### src/rtl/stack_arbiter_if.sv
// Bundle of client handshakes and stack-side signals for stack_arbiter.
// err_a/err_b exist only when STACK_ARB_ERR_EN is defined.
interface stack_arbiter_if #(parameter int DW = 8);
    logic          req_a, req_b;
    logic          op_a, op_b;
    logic [DW-1:0] din_a, din_b;
    logic          ack_a, ack_b;
    logic [DW-1:0] rdata_a, rdata_b;
`ifdef STACK_ARB_ERR_EN
    logic          err_a, err_b;
`endif
    logic          stk_push, stk_pop;
    logic [DW-1:0] stk_d_in, stk_d_out;
    logic          stk_full, stk_empty;

`ifdef STACK_ARB_ERR_EN
    modport slave (
        input  req_a, req_b, op_a, op_b, din_a, din_b, stk_d_out, stk_full, stk_empty,
        output ack_a, ack_b, rdata_a, rdata_b, err_a, err_b, stk_push, stk_pop, stk_d_in
    );
    modport master (
        output req_a, req_b, op_a, op_b, din_a, din_b, stk_d_out, stk_full, stk_empty,
        input  ack_a, ack_b, rdata_a, rdata_b, err_a, err_b, stk_push, stk_pop, stk_d_in
    );
`else
    modport slave (
        input  req_a, req_b, op_a, op_b, din_a, din_b, stk_d_out, stk_full, stk_empty,
        output ack_a, ack_b, rdata_a, rdata_b, stk_push, stk_pop, stk_d_in
    );
    modport master (
        output req_a, req_b, op_a, op_b, din_a, din_b, stk_d_out, stk_full, stk_empty,
        input  ack_a, ack_b, rdata_a, rdata_b, stk_push, stk_pop, stk_d_in
    );
`endif
endinterface

### src/rtl/stack_arbiter.sv
// Round-robin arbiter sharing one stack between requesters A and B.
// Define STACK_ARB_ERR_EN to complete illegal ops with err instead of stalling them.
module stack_arbiter #(
    parameter int data_bus_width    = 8,
    parameter int address_bus_width = 4
) (
    input  logic             clk,
    input  logic             rst_n,
    stack_arbiter_if.slave   bus
);
    if (data_bus_width < 1 || address_bus_width < 1) begin : g_bad_width
        $error("stack_arbiter: bus widths must be positive");
    end

    typedef enum logic [1:0] {IDLE, ISSUE, CAPTURE, DONE} state_t;

    state_t                    r_state, w_state_nxt;
    logic                      r_rr, w_rr_nxt;
    logic                      r_id, w_id_nxt;
    logic                      r_op, w_op_nxt;
    logic                      r_push, w_push_nxt;
    logic                      r_pop, w_pop_nxt;
    logic                      r_ack_a, w_ack_a_nxt;
    logic                      r_ack_b, w_ack_b_nxt;
    logic [data_bus_width-1:0] r_d_in, w_d_in_nxt;
    logic [data_bus_width-1:0] r_rdata_a, w_rdata_a_nxt;
    logic [data_bus_width-1:0] r_rdata_b, w_rdata_b_nxt;
`ifdef STACK_ARB_ERR_EN
    logic                      r_err_a, w_err_a_nxt;
    logic                      r_err_b, w_err_b_nxt;
    logic                      w_win_ill;
`endif
    logic                      w_ill_a, w_ill_b;
    logic                      w_elig_a, w_elig_b;
    logic                      w_win, w_win_op;
    logic [data_bus_width-1:0] w_win_din;

    assign w_ill_a = bus.op_a ? bus.stk_full : bus.stk_empty;
    assign w_ill_b = bus.op_b ? bus.stk_full : bus.stk_empty;

`ifdef STACK_ARB_ERR_EN
    assign w_elig_a  = bus.req_a;
    assign w_elig_b  = bus.req_b;
    assign w_win_ill = w_win ? w_ill_b : w_ill_a;
`else
    // Illegal requests simply wait; the other port keeps being served.
    assign w_elig_a  = bus.req_a & ~w_ill_a;
    assign w_elig_b  = bus.req_b & ~w_ill_b;
`endif

    // w_win: 0 = A, 1 = B; r_rr names the preferred port on a tie.
    assign w_win     = (w_elig_a & w_elig_b) ? r_rr : w_elig_b;
    assign w_win_op  = w_win ? bus.op_b  : bus.op_a;
    assign w_win_din = w_win ? bus.din_b : bus.din_a;

    always_comb begin
        w_state_nxt   = r_state;
        w_rr_nxt      = r_rr;
        w_id_nxt      = r_id;
        w_op_nxt      = r_op;
        w_d_in_nxt    = r_d_in;
        w_rdata_a_nxt = r_rdata_a;
        w_rdata_b_nxt = r_rdata_b;
        w_push_nxt    = 1'b0;
        w_pop_nxt     = 1'b0;
        w_ack_a_nxt   = 1'b0;
        w_ack_b_nxt   = 1'b0;
`ifdef STACK_ARB_ERR_EN
        w_err_a_nxt   = 1'b0;
        w_err_b_nxt   = 1'b0;
`endif
        case (r_state)
            IDLE: begin
                if (w_elig_a | w_elig_b) begin
                    w_id_nxt   = w_win;
                    w_op_nxt   = w_win_op;
                    w_rr_nxt   = ~w_win;
                    w_d_in_nxt = w_win_din;
`ifdef STACK_ARB_ERR_EN
                    if (w_win_ill) begin
                        w_state_nxt = DONE;
                        w_ack_a_nxt = ~w_win;
                        w_ack_b_nxt = w_win;
                        w_err_a_nxt = ~w_win;
                        w_err_b_nxt = w_win;
                    end else begin
`else
                    begin
`endif
                        w_state_nxt = ISSUE;
                        w_push_nxt  = w_win_op;
                        w_pop_nxt   = ~w_win_op;
                    end
                end
            end
            ISSUE: begin
                if (r_op) begin
                    w_state_nxt = DONE;
                    w_ack_a_nxt = ~r_id;
                    w_ack_b_nxt = r_id;
                end else begin
                    w_state_nxt = CAPTURE;
                end
            end
            CAPTURE: begin
                // stk_d_out settled on the edge that closed the pop strobe
                if (r_id) w_rdata_b_nxt = bus.stk_d_out;
                else      w_rdata_a_nxt = bus.stk_d_out;
                w_state_nxt = DONE;
                w_ack_a_nxt = ~r_id;
                w_ack_b_nxt = r_id;
            end
            DONE:    w_state_nxt = IDLE;
            default: w_state_nxt = IDLE;
        endcase
    end

    always_ff @(posedge clk or negedge rst_n) begin
        if (!rst_n) begin
            r_state   <= IDLE;
            r_rr      <= 1'b0;
            r_id      <= 1'b0;
            r_op      <= 1'b0;
            r_push    <= 1'b0;
            r_pop     <= 1'b0;
            r_ack_a   <= 1'b0;
            r_ack_b   <= 1'b0;
            r_d_in    <= '0;
            r_rdata_a <= '0;
            r_rdata_b <= '0;
`ifdef STACK_ARB_ERR_EN
            r_err_a   <= 1'b0;
            r_err_b   <= 1'b0;
`endif
        end else begin
            r_state   <= w_state_nxt;
            r_rr      <= w_rr_nxt;
            r_id      <= w_id_nxt;
            r_op      <= w_op_nxt;
            r_push    <= w_push_nxt;
            r_pop     <= w_pop_nxt;
            r_ack_a   <= w_ack_a_nxt;
            r_ack_b   <= w_ack_b_nxt;
            r_d_in    <= w_d_in_nxt;
            r_rdata_a <= w_rdata_a_nxt;
            r_rdata_b <= w_rdata_b_nxt;
`ifdef STACK_ARB_ERR_EN
            r_err_a   <= w_err_a_nxt;
            r_err_b   <= w_err_b_nxt;
`endif
        end
    end

    assign bus.ack_a    = r_ack_a;
    assign bus.ack_b    = r_ack_b;
    assign bus.rdata_a  = r_rdata_a;
    assign bus.rdata_b  = r_rdata_b;
    assign bus.stk_push = r_push;
    assign bus.stk_pop  = r_pop;
    assign bus.stk_d_in = r_d_in;
`ifdef STACK_ARB_ERR_EN
    assign bus.err_a    = r_err_a;
    assign bus.err_b    = r_err_b;
`endif
endmodule

### src/flat_wrapper.sv
// flat-port wrapper written by rule: the top's interface ports become plain ports
module stack_arbiter_flat 
#(
    parameter int data_bus_width    = 8,
    parameter int address_bus_width = 4
)
  (clk, rst_n, bus_req_a, bus_req_b, bus_op_a, bus_op_b, bus_din_a, bus_din_b, bus_stk_d_out, bus_stk_full, bus_stk_empty, bus_ack_a, bus_ack_b, bus_rdata_a, bus_rdata_b, bus_stk_push, bus_stk_pop, bus_stk_d_in);
  stack_arbiter_if #(.DW((8))) bus_i ();
  input  logic clk;
  input  logic rst_n;
  input wire logic [$bits(bus_i.req_a)-1:0] bus_req_a;
  input wire logic [$bits(bus_i.req_b)-1:0] bus_req_b;
  input wire logic [$bits(bus_i.op_a)-1:0] bus_op_a;
  input wire logic [$bits(bus_i.op_b)-1:0] bus_op_b;
  input wire logic [$bits(bus_i.din_a)-1:0] bus_din_a;
  input wire logic [$bits(bus_i.din_b)-1:0] bus_din_b;
  input wire logic [$bits(bus_i.stk_d_out)-1:0] bus_stk_d_out;
  input wire logic [$bits(bus_i.stk_full)-1:0] bus_stk_full;
  input wire logic [$bits(bus_i.stk_empty)-1:0] bus_stk_empty;
  output wire logic [$bits(bus_i.ack_a)-1:0] bus_ack_a;
  output wire logic [$bits(bus_i.ack_b)-1:0] bus_ack_b;
  output wire logic [$bits(bus_i.rdata_a)-1:0] bus_rdata_a;
  output wire logic [$bits(bus_i.rdata_b)-1:0] bus_rdata_b;
  output wire logic [$bits(bus_i.stk_push)-1:0] bus_stk_push;
  output wire logic [$bits(bus_i.stk_pop)-1:0] bus_stk_pop;
  output wire logic [$bits(bus_i.stk_d_in)-1:0] bus_stk_d_in;
  assign bus_i.req_a = bus_req_a;
  assign bus_i.req_b = bus_req_b;
  assign bus_i.op_a = bus_op_a;
  assign bus_i.op_b = bus_op_b;
  assign bus_i.din_a = bus_din_a;
  assign bus_i.din_b = bus_din_b;
  assign bus_i.stk_d_out = bus_stk_d_out;
  assign bus_i.stk_full = bus_stk_full;
  assign bus_i.stk_empty = bus_stk_empty;
  assign bus_ack_a = bus_i.ack_a;
  assign bus_ack_b = bus_i.ack_b;
  assign bus_rdata_a = bus_i.rdata_a;
  assign bus_rdata_b = bus_i.rdata_b;
  assign bus_stk_push = bus_i.stk_push;
  assign bus_stk_pop = bus_i.stk_pop;
  assign bus_stk_d_in = bus_i.stk_d_in;
  stack_arbiter #(.data_bus_width(data_bus_width), .address_bus_width(address_bus_width)) u_core (.clk(clk), .rst_n(rst_n), .bus(bus_i));
endmodule
### config.mk
export PLATFORM = asap7
export DESIGN_NAME = stack_arbiter_flat
export DESIGN_NICKNAME = d
export VERILOG_FILES = /design/src/rtl/stack_arbiter_if.sv /design/src/rtl/stack_arbiter.sv /design/src/flat_wrapper.sv
export SDC_FILE = /design/constraint.sdc
export NUM_CORES = 1
export LEC_CHECK = 0
export BUFFER_PORTS_ARGS = -buffer_cell BUFx2_ASAP7_75t_R
export CAP_MARGIN = 25
export CELL_PAD_IN_SITES_DETAIL_PLACEMENT = 0
export CELL_PAD_IN_SITES_GLOBAL_PLACEMENT = 1
export CORE_MARGIN = 1
export CORE_UTILIZATION = 40
export CORNER = BC
export CTS_CLUSTER_DIAMETER = 40
export DETAILED_ROUTE_END_ITERATION = 8
export PLACE_DENSITY_LB_ADDON = 0.15
export SLEW_MARGIN = 20
export SYNTH_ARGS = -nofsm -noshare
export SYNTH_HDL_FRONTEND = slang
export SYNTH_SLANG_ARGS = --single-unit
### constraint.sdc
# times in ps, capacitances in fF
create_clock -name clk -period 295 [get_ports clk]
set_clock_uncertainty 5 [all_clocks]
set_input_delay 29.5 -clock clk [delete_from_list [all_inputs] [get_ports clk]]
set_output_delay 29.5 -clock clk [all_outputs]
set_load 5 [all_outputs]
==> impl_metrics.tcl, run 1 <==
set metrics [dict create \
    finalHoldViolCount 0 \
    synth_top_cell_by_area "DFFASRHQNx1" \
    clock_sinks 33 \
    grt_util_m4_pct 2.572 \
    m2_usage_pct 13.24 \
    cp_max_fo 13 \
    avgRoutedWirePerCell_um 1.512 \
    drt-total-wl_um 523 \
    power_frac_seq_pct 33.6 \
    peakVddDrop_mv 3.675 \
    postSynthAreaPerCell_um2 0.1533 \
    p_per_area_nw_per_um2 26020 \
    fillCellCount 393 \
    grt_use_total_pct 6.111 \
    maxCapViolations 0 \
    numCtsBuffers 5 \
    dieArea_um2 110.0 \
    drc 0 \
    htree_num_levels 2 \
    worstSkewPairLatency_ps 37 \
    setup_tns_ps 0 \
    io_buffers 59 \
    p_clk_share_pct 10.9 \
    netlist_area_um2 28.83 \
    period_minus_slack_ps 216.8 \
    period_share_pct 73.51 \
    vias 1929 \
    root_buffer "BUFx2" \
    final_cells 346 \
    place.gp.congestion 0.5284 \
    grt_overflow_total 0 \
    setup.worst_path.start_class "register" \
    ios 60 \
    critPathRequiredTime_ps 314 \
    grt_max_degree 34 \
    rows 31 \
    slew_headroom_pct 67.24 \
    drv_slew 0 \
    total_power_w 0.0009438 \
    cts_tree "built" \
    diodes 0 \
    synth_cell_type_count 27 \
    grt_pass1_wl_um 859 \
    setup_viol 0 \
    synth_seq_cells 33 \
    grt_pass1_vias 1926 \
    status "completed" \
    core_um2 70.51 \
    arrival_ps 236 \
    end_kind "register" \
    fin_nets 315 \
    antenna_left 0 \
    die_h_um 10.49 \
    grt_util_m3_pct 12.00 \
    vias_per_cell 5.575 \
    mostFrequentLayoutCells "BUFx2, INVx1, DFFASRHQNx1, TIEHIx1, AO21x1" \
    drtIter0Drc 38 \
    synthCells 188 \
    internal_power_w 0.0005449 \
    cts_resized 0 \
    path_clk_slew_ps 24 \
    start_util_pct 40.88 \
    yosys.area.top_type_share_pct 43.40 \
    final_common_cell "BUFx2" \
    syn_to_final_growth_pct 25.85 \
    final_util_pct 51.45 \
    dp_cells 330 \
    combPwrFrac_pct 55.5 \
    clk_path_buf_depth 2 \
    yosys_warnings 1 \
    top_usage_layer "M2" \
    seq_area_um2 12.51 \
    fmax_mhz 4611 \
    grt_setup_unrepaired "false" \
    first_pass_iters 2 \
    drive_gt1_share_pct 41.55 \
    critPathKind "register to register" \
    swShare_pct 42.27 \
    worst_slew_pin_slew_ps 104.8 \
    multi_input_area_um2 12.80 \
    synth_seq_area_share_pct 43.40 \
    hpwl_um 396.4 \
    hold_class "input port to async pin" \
    switchingPower_w 0.0003989 \
    power_leakage_nw 14.36 \
    synthTopCellsByArea "DFFASRHQNx1, AO211x2, INVx1" \
    die_w_um 10.49 \
]
==> cell type report <==
type                    instances  share of cell area (%)
clock buffers                   7                   1.688
flip-flops and latches         33                   34.49
multi-input cells              95                   35.29
tie cells                      33                   3.979
well taps                      62                   4.984
inverters                      47                   5.667
clock inverters                 1                  0.2010
repair buffers                 68                   13.71
==> final timing paths <==
check / slack (ps) / end / cells past startpoint / start
max: 78 / u_core.bus.stk_d_in[0]$_DFFE_PN0P_ / 3 / u_core.r_state[1]$_DFFE_PN0P_
min: 2 / u_core.bus.rdata_a[7]$_DFFE_PN0P_ / 1 / rst_n
max reg2reg: 78 / u_core.bus.stk_d_in[0]$_DFFE_PN0P_ / 3 / u_core.r_state[1]$_DFFE_PN0P_
min reg2reg: 42 / u_core.bus.ack_b$_DFF_PN0_ / 1 / u_core.r_id$_DFFE_PN0P_
max in group asynchronous: 260 / u_core.bus.stk_d_in[2]$_DFFE_PN0P_ / 1 / rst_n
min in group clk: 10 / u_core.bus.stk_d_in[6]$_DFFE_PN0P_ / 3 / bus_din_a[6]
==> per-stage QoR <==
stage / worst slack, ps / hold WS, ps / area, um^2
after CTS: 77.62 / 3.104 / 36.28
after global routing: 71.70 / 3.115 / 36.28
after floorplan: 126.5 / 7.597 / 30.22
final: 78.15 / 1.874 / 36.28
after detailed placement: 82.96 / 40.82 / 35.01
after global placement: 84.74 / 41.05 / 35.01
==> layer usage <==
metal | share of wire [%] | vias up | wire length (um)
M5 | 4.0 | 0 | 21
M4 | 9.6 | 27 | 50
M1 | - | 773 | -
M7 | 0 | - | 0
M2 | 40 | 1023 | 208
M6 | 0 | 0 | 0
M3 | 46 | 106 | 243
==> cell usage after synthesis, drive strengths merged <==
cell type / number
NOR3: 10
AND4: 8
OR3: 2
OAI21: 1
OA31: 9
OA211: 1
AND2: 2
OA21: 12
BUF: 12
NOR2: 8
AO21: 17
TIEHI: 1
AO211: 12
XOR2: 1
AO22: 2
AO221: 1
OR2: 1
INV: 47
AOI21: 3
NAND2: 3
AND3: 2
DFFASRHQN: 33
==> repair_timing <==
item	4_1_cts	5_1_grt
setup buffers	0	0
hold buffers	8	0
endpoints found under the hold margin	9	0
==> logic make-up (layout without fill, tap and decap cells) <==
logic type | Yosys count | count (layout) | share of synthesized area [%]
buf+inv | 59 | 123 | 12.04
compound gates | 58 | 58 | 29.49
simple gates | 36 | 36 | 14.37
flops | 33 | 33 | 43.40
other cells | 1 | 33 | 0.1517
xor+xnor | 1 | 1 | 0.5564
==> sequential cells by signal, indices dropped and copies added, names as in the netlist <==
register	flops
u_core.bus.ack_a	1
u_core.r_id	1
u_core.r_rr	1
u_core.bus.rdata_a	8
u_core.bus.stk_pop	1
u_core.bus.stk_d_in	8
u_core.r_op	1
u_core.bus.rdata_b	8
u_core.r_state	2
u_core.bus.ack_b	1
u_core.bus.stk_push	1
==> critical path, stage by stage (launching register included) <==
cell and delay (ps):
DFFASRHQNx1 55, AND3x1 45, AOI21x1 56, OA31x2 38
==> power groups by stage <==
stage	combinational (W)	clock, W	sequential [W]
final	0.000524	0.000103	0.000317
after global placement	0.000523	0	0.000323
after CTS	0.000529	0.000104	0.000318
after global routing	0.000547	0.000109	0.000321
after floorplan	0.000432	0	0.000320
after detailed placement	0.000525	0	0.000323
Note: power is estimated with default switching activity, not from simulation.
==> inputs of run 2 (changes only) <==
Settings changed: CORE_UTILIZATION 40 to 38.
Clock period 295 ps to 180 ps, I/O delays scaled along.
==> run 2 against run 1 <==
Sequential power increased by 64%. Clock power up 62%. Critical endpoint unchanged. Largest cell class unchanged. Routed wire length up 8.0%. Highest routed layer unchanged. Critical path type unchanged. Global-route usage rose by 0.20 points. Final cell count is 13% higher. Maximum frequency increased by 27%. First-iteration DRC count fell by 47%. Register-to-register slack worse by 69 ps.
==> impl_metrics.tcl, run 2 (synthesis gave the netlist of run 1 again) <==
set metrics [dict create \
    period_minus_slack_ps 171.3 \
    cts_tree "built" \
    worstSkewPairLatency_ps 37 \
    grt_use_total_pct 6.310 \
    multi_input_area_um2 12.80 \
    rows 31 \
    reg2reg_depth 4 \
    diodes 0 \
    die_h_um 10.71 \
    fmax_mhz 5838 \
    place.gp.congestion 0.5167 \
    vias 2150 \
    power_leakage_nw 17.39 \
    grt_overflow_total 0 \
    path_clk_slew_ps 25 \
    drv_slew 0 \
    grt_pass1_vias 2011 \
    root_buffer "BUFx2" \
    fillCellCount 435 \
    period_share_pct 95.17 \
    setup_tns_ps 0 \
    avgRoutedWirePerCell_um 1.445 \
    cp_max_fo 8 \
    io_buffers 59 \
    cts_resized 0 \
    htree_num_levels 2 \
    maxCapViolations 0 \
    slew_headroom_pct 64.84 \
    vias_per_cell 5.499 \
    wirelength_m2_um 224 \
    syn_to_final_growth_pct 38.74 \
    critPathKind "register to register" \
    p_per_area_nw_per_um2 40220 \
    first_pass_iters 3 \
    critPathRequiredTime_ps 200 \
    drt-total-wl_um 565 \
    grt_setup_unrepaired "false" \
    fin_ws_ps 8.701 \
    grt_pass1_wl_um 902 \
    drive_gt1_share_pct 49.54 \
    dieArea_um2 114.7 \
    peakVddDrop_mv 8.062 \
    drc 0 \
    antenna_left 0 \
    hpwl_um 418 \
    numCtsBuffers 5 \
    status "completed" \
    dp_slack_ps 6.214 \
    mostFrequentLayoutCells "BUFx2, INVx1, DFFASRHQNx1, TIEHIx1, AO21x1" \
    grt_max_degree 34 \
    routed-wl-m3_um 253 \
    dp_cells 342 \
    drtIter0Drc 20 \
    finalHoldViolCount 0 \
    total_power_w 0.001608 \
    setup.worst_path.start_class "register" \
    dr_wl_m4_um 47 \
    fin_nets 360 \
    worst_slew_pin_slew_ps 112.5 \
    final_common_cell "BUFx2" \
    seq_area_um2 12.51 \
    die_w_um 10.71 \
    arrival_ps 191 \
    final_cells 391 \
    core_um2 72.32 \
    ios 60 \
    hold_depth 4 \
    holdWs_ps 8.308 \
    end_kind "register" \
    start_util_pct 39.86 \
    clk_path_buf_depth 2 \
    hold_class "input port to register" \
    setup_viol 0 \
    clock_sinks 33 \
]
==> run 2: per-layer routing <==
layer	track usage [%]	share of wire (%)	vias to the layer above
M4	2.236	8.3	42
M2	14.05	40	1131
M5	3.413	7.1	0
M6	0	0	0
M3	11.47	45	113
M7	0	0	-
M1	-	-	864
==> run 2: area by class of cell <==
cell class                      instances  share of cell area, %
Tie cell                               33                  3.609
Inverter                               47                  5.140
Timing Repair Buffer                  113                  21.73
Sequential cell                        33                  31.28
Tap cell                               62                  4.521
Clock inverter                          1                 0.1823
Clock buffer                            7                  1.531
Multi-Input combinational cell         95                  32.01
==> run 2: repair_timing <==
item	in CTS	in global routing
hold endpoints to repair	58	4
endpoints found under the setup margin	0	10
hold buffers	31	4
setup buffers	0	6
==> run 2: critical path, stage by stage (launching register included) <==
cell and delay (ps):
DFFASRHQNx1 54, AND4x2 41, BUFx6f 19, AO211x2 17
OA31x2 20
==> run 2: path summary, 6_finish.rpt <==
check | from | endpoint | slack (ps)
min | bus_stk_d_out[7] | u_core.bus.rdata_b[7]$_DFFE_PN0P_ | 8
min in group asynchronous | rst_n | u_core.bus.stk_d_in[0]$_DFFE_PN0P_ | 10
max in group asynchronous | rst_n | u_core.bus.stk_pop$_DFF_PN0_ | 132
max reg2reg | u_core.r_state[1]$_DFFE_PN0P_ | u_core.bus.stk_d_in[0]$_DFFE_PN0P_ | 9
min reg2reg | u_core.r_id$_DFFE_PN0P_ | u_core.bus.ack_b$_DFF_PN0_ | 41
max | u_core.r_state[1]$_DFFE_PN0P_ | u_core.bus.stk_d_in[0]$_DFFE_PN0P_ | 9
==> run 2: through the flow <==
stage	util [%]	area (um^2)
floorplan	-	30.22
global placement	50.02	36.17
detailed placement	50.02	36.17
CTS	54.09	39.12
global route	55.30	39.99
finish	55.30	39.99
==> run 2: power breakdown <==
part	total (W)	leakage [nW]	switching [W]	internal, W
registers	0.000520	3.81	0.0000674	0.000452
clock network	0.000167	0.462	0.0000947	0.0000723
logic	0.000922	13.1	0.000506	0.000415
==> inputs of run 3 (changes only) <==
Settings changed: CORE_UTILIZATION 38 to 40, REMOVE_ABC_BUFFERS set to 1, SKIP_CTS_REPAIR_TIMING set to 1.
Clock period 180 ps to 220 ps, I/O delays scaled along.
==> run 3 against run 2 <==
Final area is 7.4% lower. Combinational power fell by 21%. Critical path type unchanged. Clock-buffer cell count is the same. Sequential cell count stayed put. Critical endpoint is now u_core.bus.stk_d_in[7]$_DFFE_PN0P_. First-iteration DRC count increased to 3.0 times the previous value.
==> impl_metrics.tcl, run 3 (synthesis gave the netlist of run 1 again) <==
set metrics [dict create \
    cp_max_fo 12 \
    hpwl_um 407.2 \
    crit_chain "AND3x1 > AOI21x1 > OA31x2" \
    ios 60 \
    diodes 0 \
    fillCellCount 438 \
    dieArea_um2 110.0 \
    worstSkewPairLatency_ps 37 \
    grt_pass1_vias 1944 \
    clock_sinks 33 \
    power_leakage_nw 14.94 \
    wirelength_m2_um 219 \
    place.gp.congestion 0.5296 \
    grt_setup_unrepaired "false" \
    arrival_ps 211 \
    critPathRequiredTime_ps 240 \
    drtIter0Drc 59 \
    dr_wl_m4_um 37 \
    die_w_um 10.49 \
    p_per_area_nw_per_um2 34800 \
    antenna_left 0 \
    hold_class "input port to register" \
    hold_start "bus_stk_d_out[3]" \
    status "completed" \
    syn_to_final_growth_pct 28.43 \
    drc 0 \
    htree_num_levels 2 \
    final_common_cell "BUFx2" \
    mostFrequentLayoutCells "BUFx2, INVx1, DFFASRHQNx1, TIEHIx1, AO21x1" \
    peakVddDrop_mv 6.175 \
    clk_path_buf_depth 2 \
    placed_area_um2 35.53 \
    drv_slew 0 \
    grt_use_total_pct 6.215 \
    core_um2 70.51 \
    drive_gt1_share_pct 43.34 \
    routed-wl-m3_um 251 \
    setup.worst_path.start_class "register" \
    fin_nets 324 \
    vias 1963 \
    r2r_start "u_core.r_state[1]$_DFFE_PN0P_" \
    numCtsBuffers 5 \
    period_minus_slack_ps 191.3 \
    grt_max_degree 34 \
    root_buffer "BUFx2" \
    cts_tree "built" \
    finalInstanceArea_um2 37.02 \
    fmax_mhz 5226 \
    holdWs_ps 1.714 \
    period_share_pct 86.97 \
    worst_slew_pin_slew_ps 110.8 \
    start_util_pct 40.88 \
    grt_overflow_total 0 \
    critPathLaunch "u_core.r_state[1]$_DFFE_PN0P_" \
    io_buffers 59 \
    path_clk_slew_ps 24 \
    end_kind "register" \
    first_pass_iters 4 \
    setup_viol 0 \
    avgRoutedWirePerCell_um 1.524 \
    drt-total-wl_um 541 \
    grt_pass1_wl_um 874 \
    slowest_stage "DFFASRHQNx1" \
    die_h_um 10.49 \
    rows 31 \
    slew_headroom_pct 65.37 \
    vias_per_cell 5.530 \
    cp_slowest_stage_delay_ps 55 \
    critPathKind "register to register" \
    finalHoldViolCount 0 \
    maxCapViolations 0 \
]
run 3: cell count changes in the layout (fill, tap and decap cells not counted), sizes merged:
cell,delta
BUF,-36
run 3: final timing paths:
kind	endpoint	slack, ps	cells past startpoint
max reg2reg	u_core.bus.stk_d_in[7]$_DFFE_PN0P_	29	3
min	u_core.bus.rdata_a[3]$_DFFE_PN0P_	2	3
min reg2reg	u_core.bus.ack_b$_DFF_PN0_	41	1
max	u_core.bus.stk_d_in[7]$_DFFE_PN0P_	29	3
min in group asynchronous	u_core.bus.stk_d_in[2]$_DFFE_PN0P_	6	2
max in group asynchronous	u_core.bus.ack_a$_DFF_PN0_	179	2
run 3: cell type report:
| cell class | count | area [um^2] | share of cell area (%) |
|---|---|---|---|
| Clock buffer | 7 | 0.6124 | 1.654 |
| Sequential cell | 33 | 12.51 | 33.79 |
| Tie cell | 33 | 1.443 | 3.899 |
| Multi-Input combinational cell | 95 | 12.80 | 34.58 |
| Timing Repair Buffer | 77 | 5.715 | 15.44 |
| Inverter | 47 | 2.056 | 5.553 |
| Tap cell | 62 | 1.808 | 4.884 |
| Clock inverter | 1 | 0.07290 | 0.1969 |
run 3: power breakdown:
part / total [W] / switching, W / internal, W
Sequential: 0.000426 / 0.0000564 / 0.000370
Combinational: 0.000725 / 0.000407 / 0.000319
Clock: 0.000136 / 0.0000771 / 0.0000591
run 3: metal layers:
layer	part of all wire (%)	global-route usage, %
M2	40	13.62
M3	46	11.80
M4	6.8	2.094
M5	6.1	3.098
M6	0	0
M7	0	0
run 3: metrics by stage:
| stage | setup slack, ps | utilization, % | cells | total power [W] | setup TNS, ps |
|---|---|---|---|---|---|
| 2_1_floorplan | -0.2697 | - | 208 | 0.0009729 | -2.157 |
| 3_3_place_gp | 30.96 | 50.39 | 336 | 0.001159 | 0 |
| 3_5_place_dp | 29.45 | 50.39 | 336 | 0.001161 | 0 |
| 4_1_cts | 27.16 | 51.36 | 344 | 0.001295 | 0 |
| 5_1_grt | 23.95 | 52.50 | 355 | 0.001335 | 0 |
| 6_report | 28.67 | 52.50 | 355 | 0.001288 | 0 |
run 3: critical path, delay by kind of cell, from the launching register on:
| family | cells | cell delay (ps) |
|---|---|---|
| AO/OA/AOI/OAI | 2 | 85 |
| flip-flops | 1 | 55 |
| AND/OR/NAND/NOR | 1 | 31 |
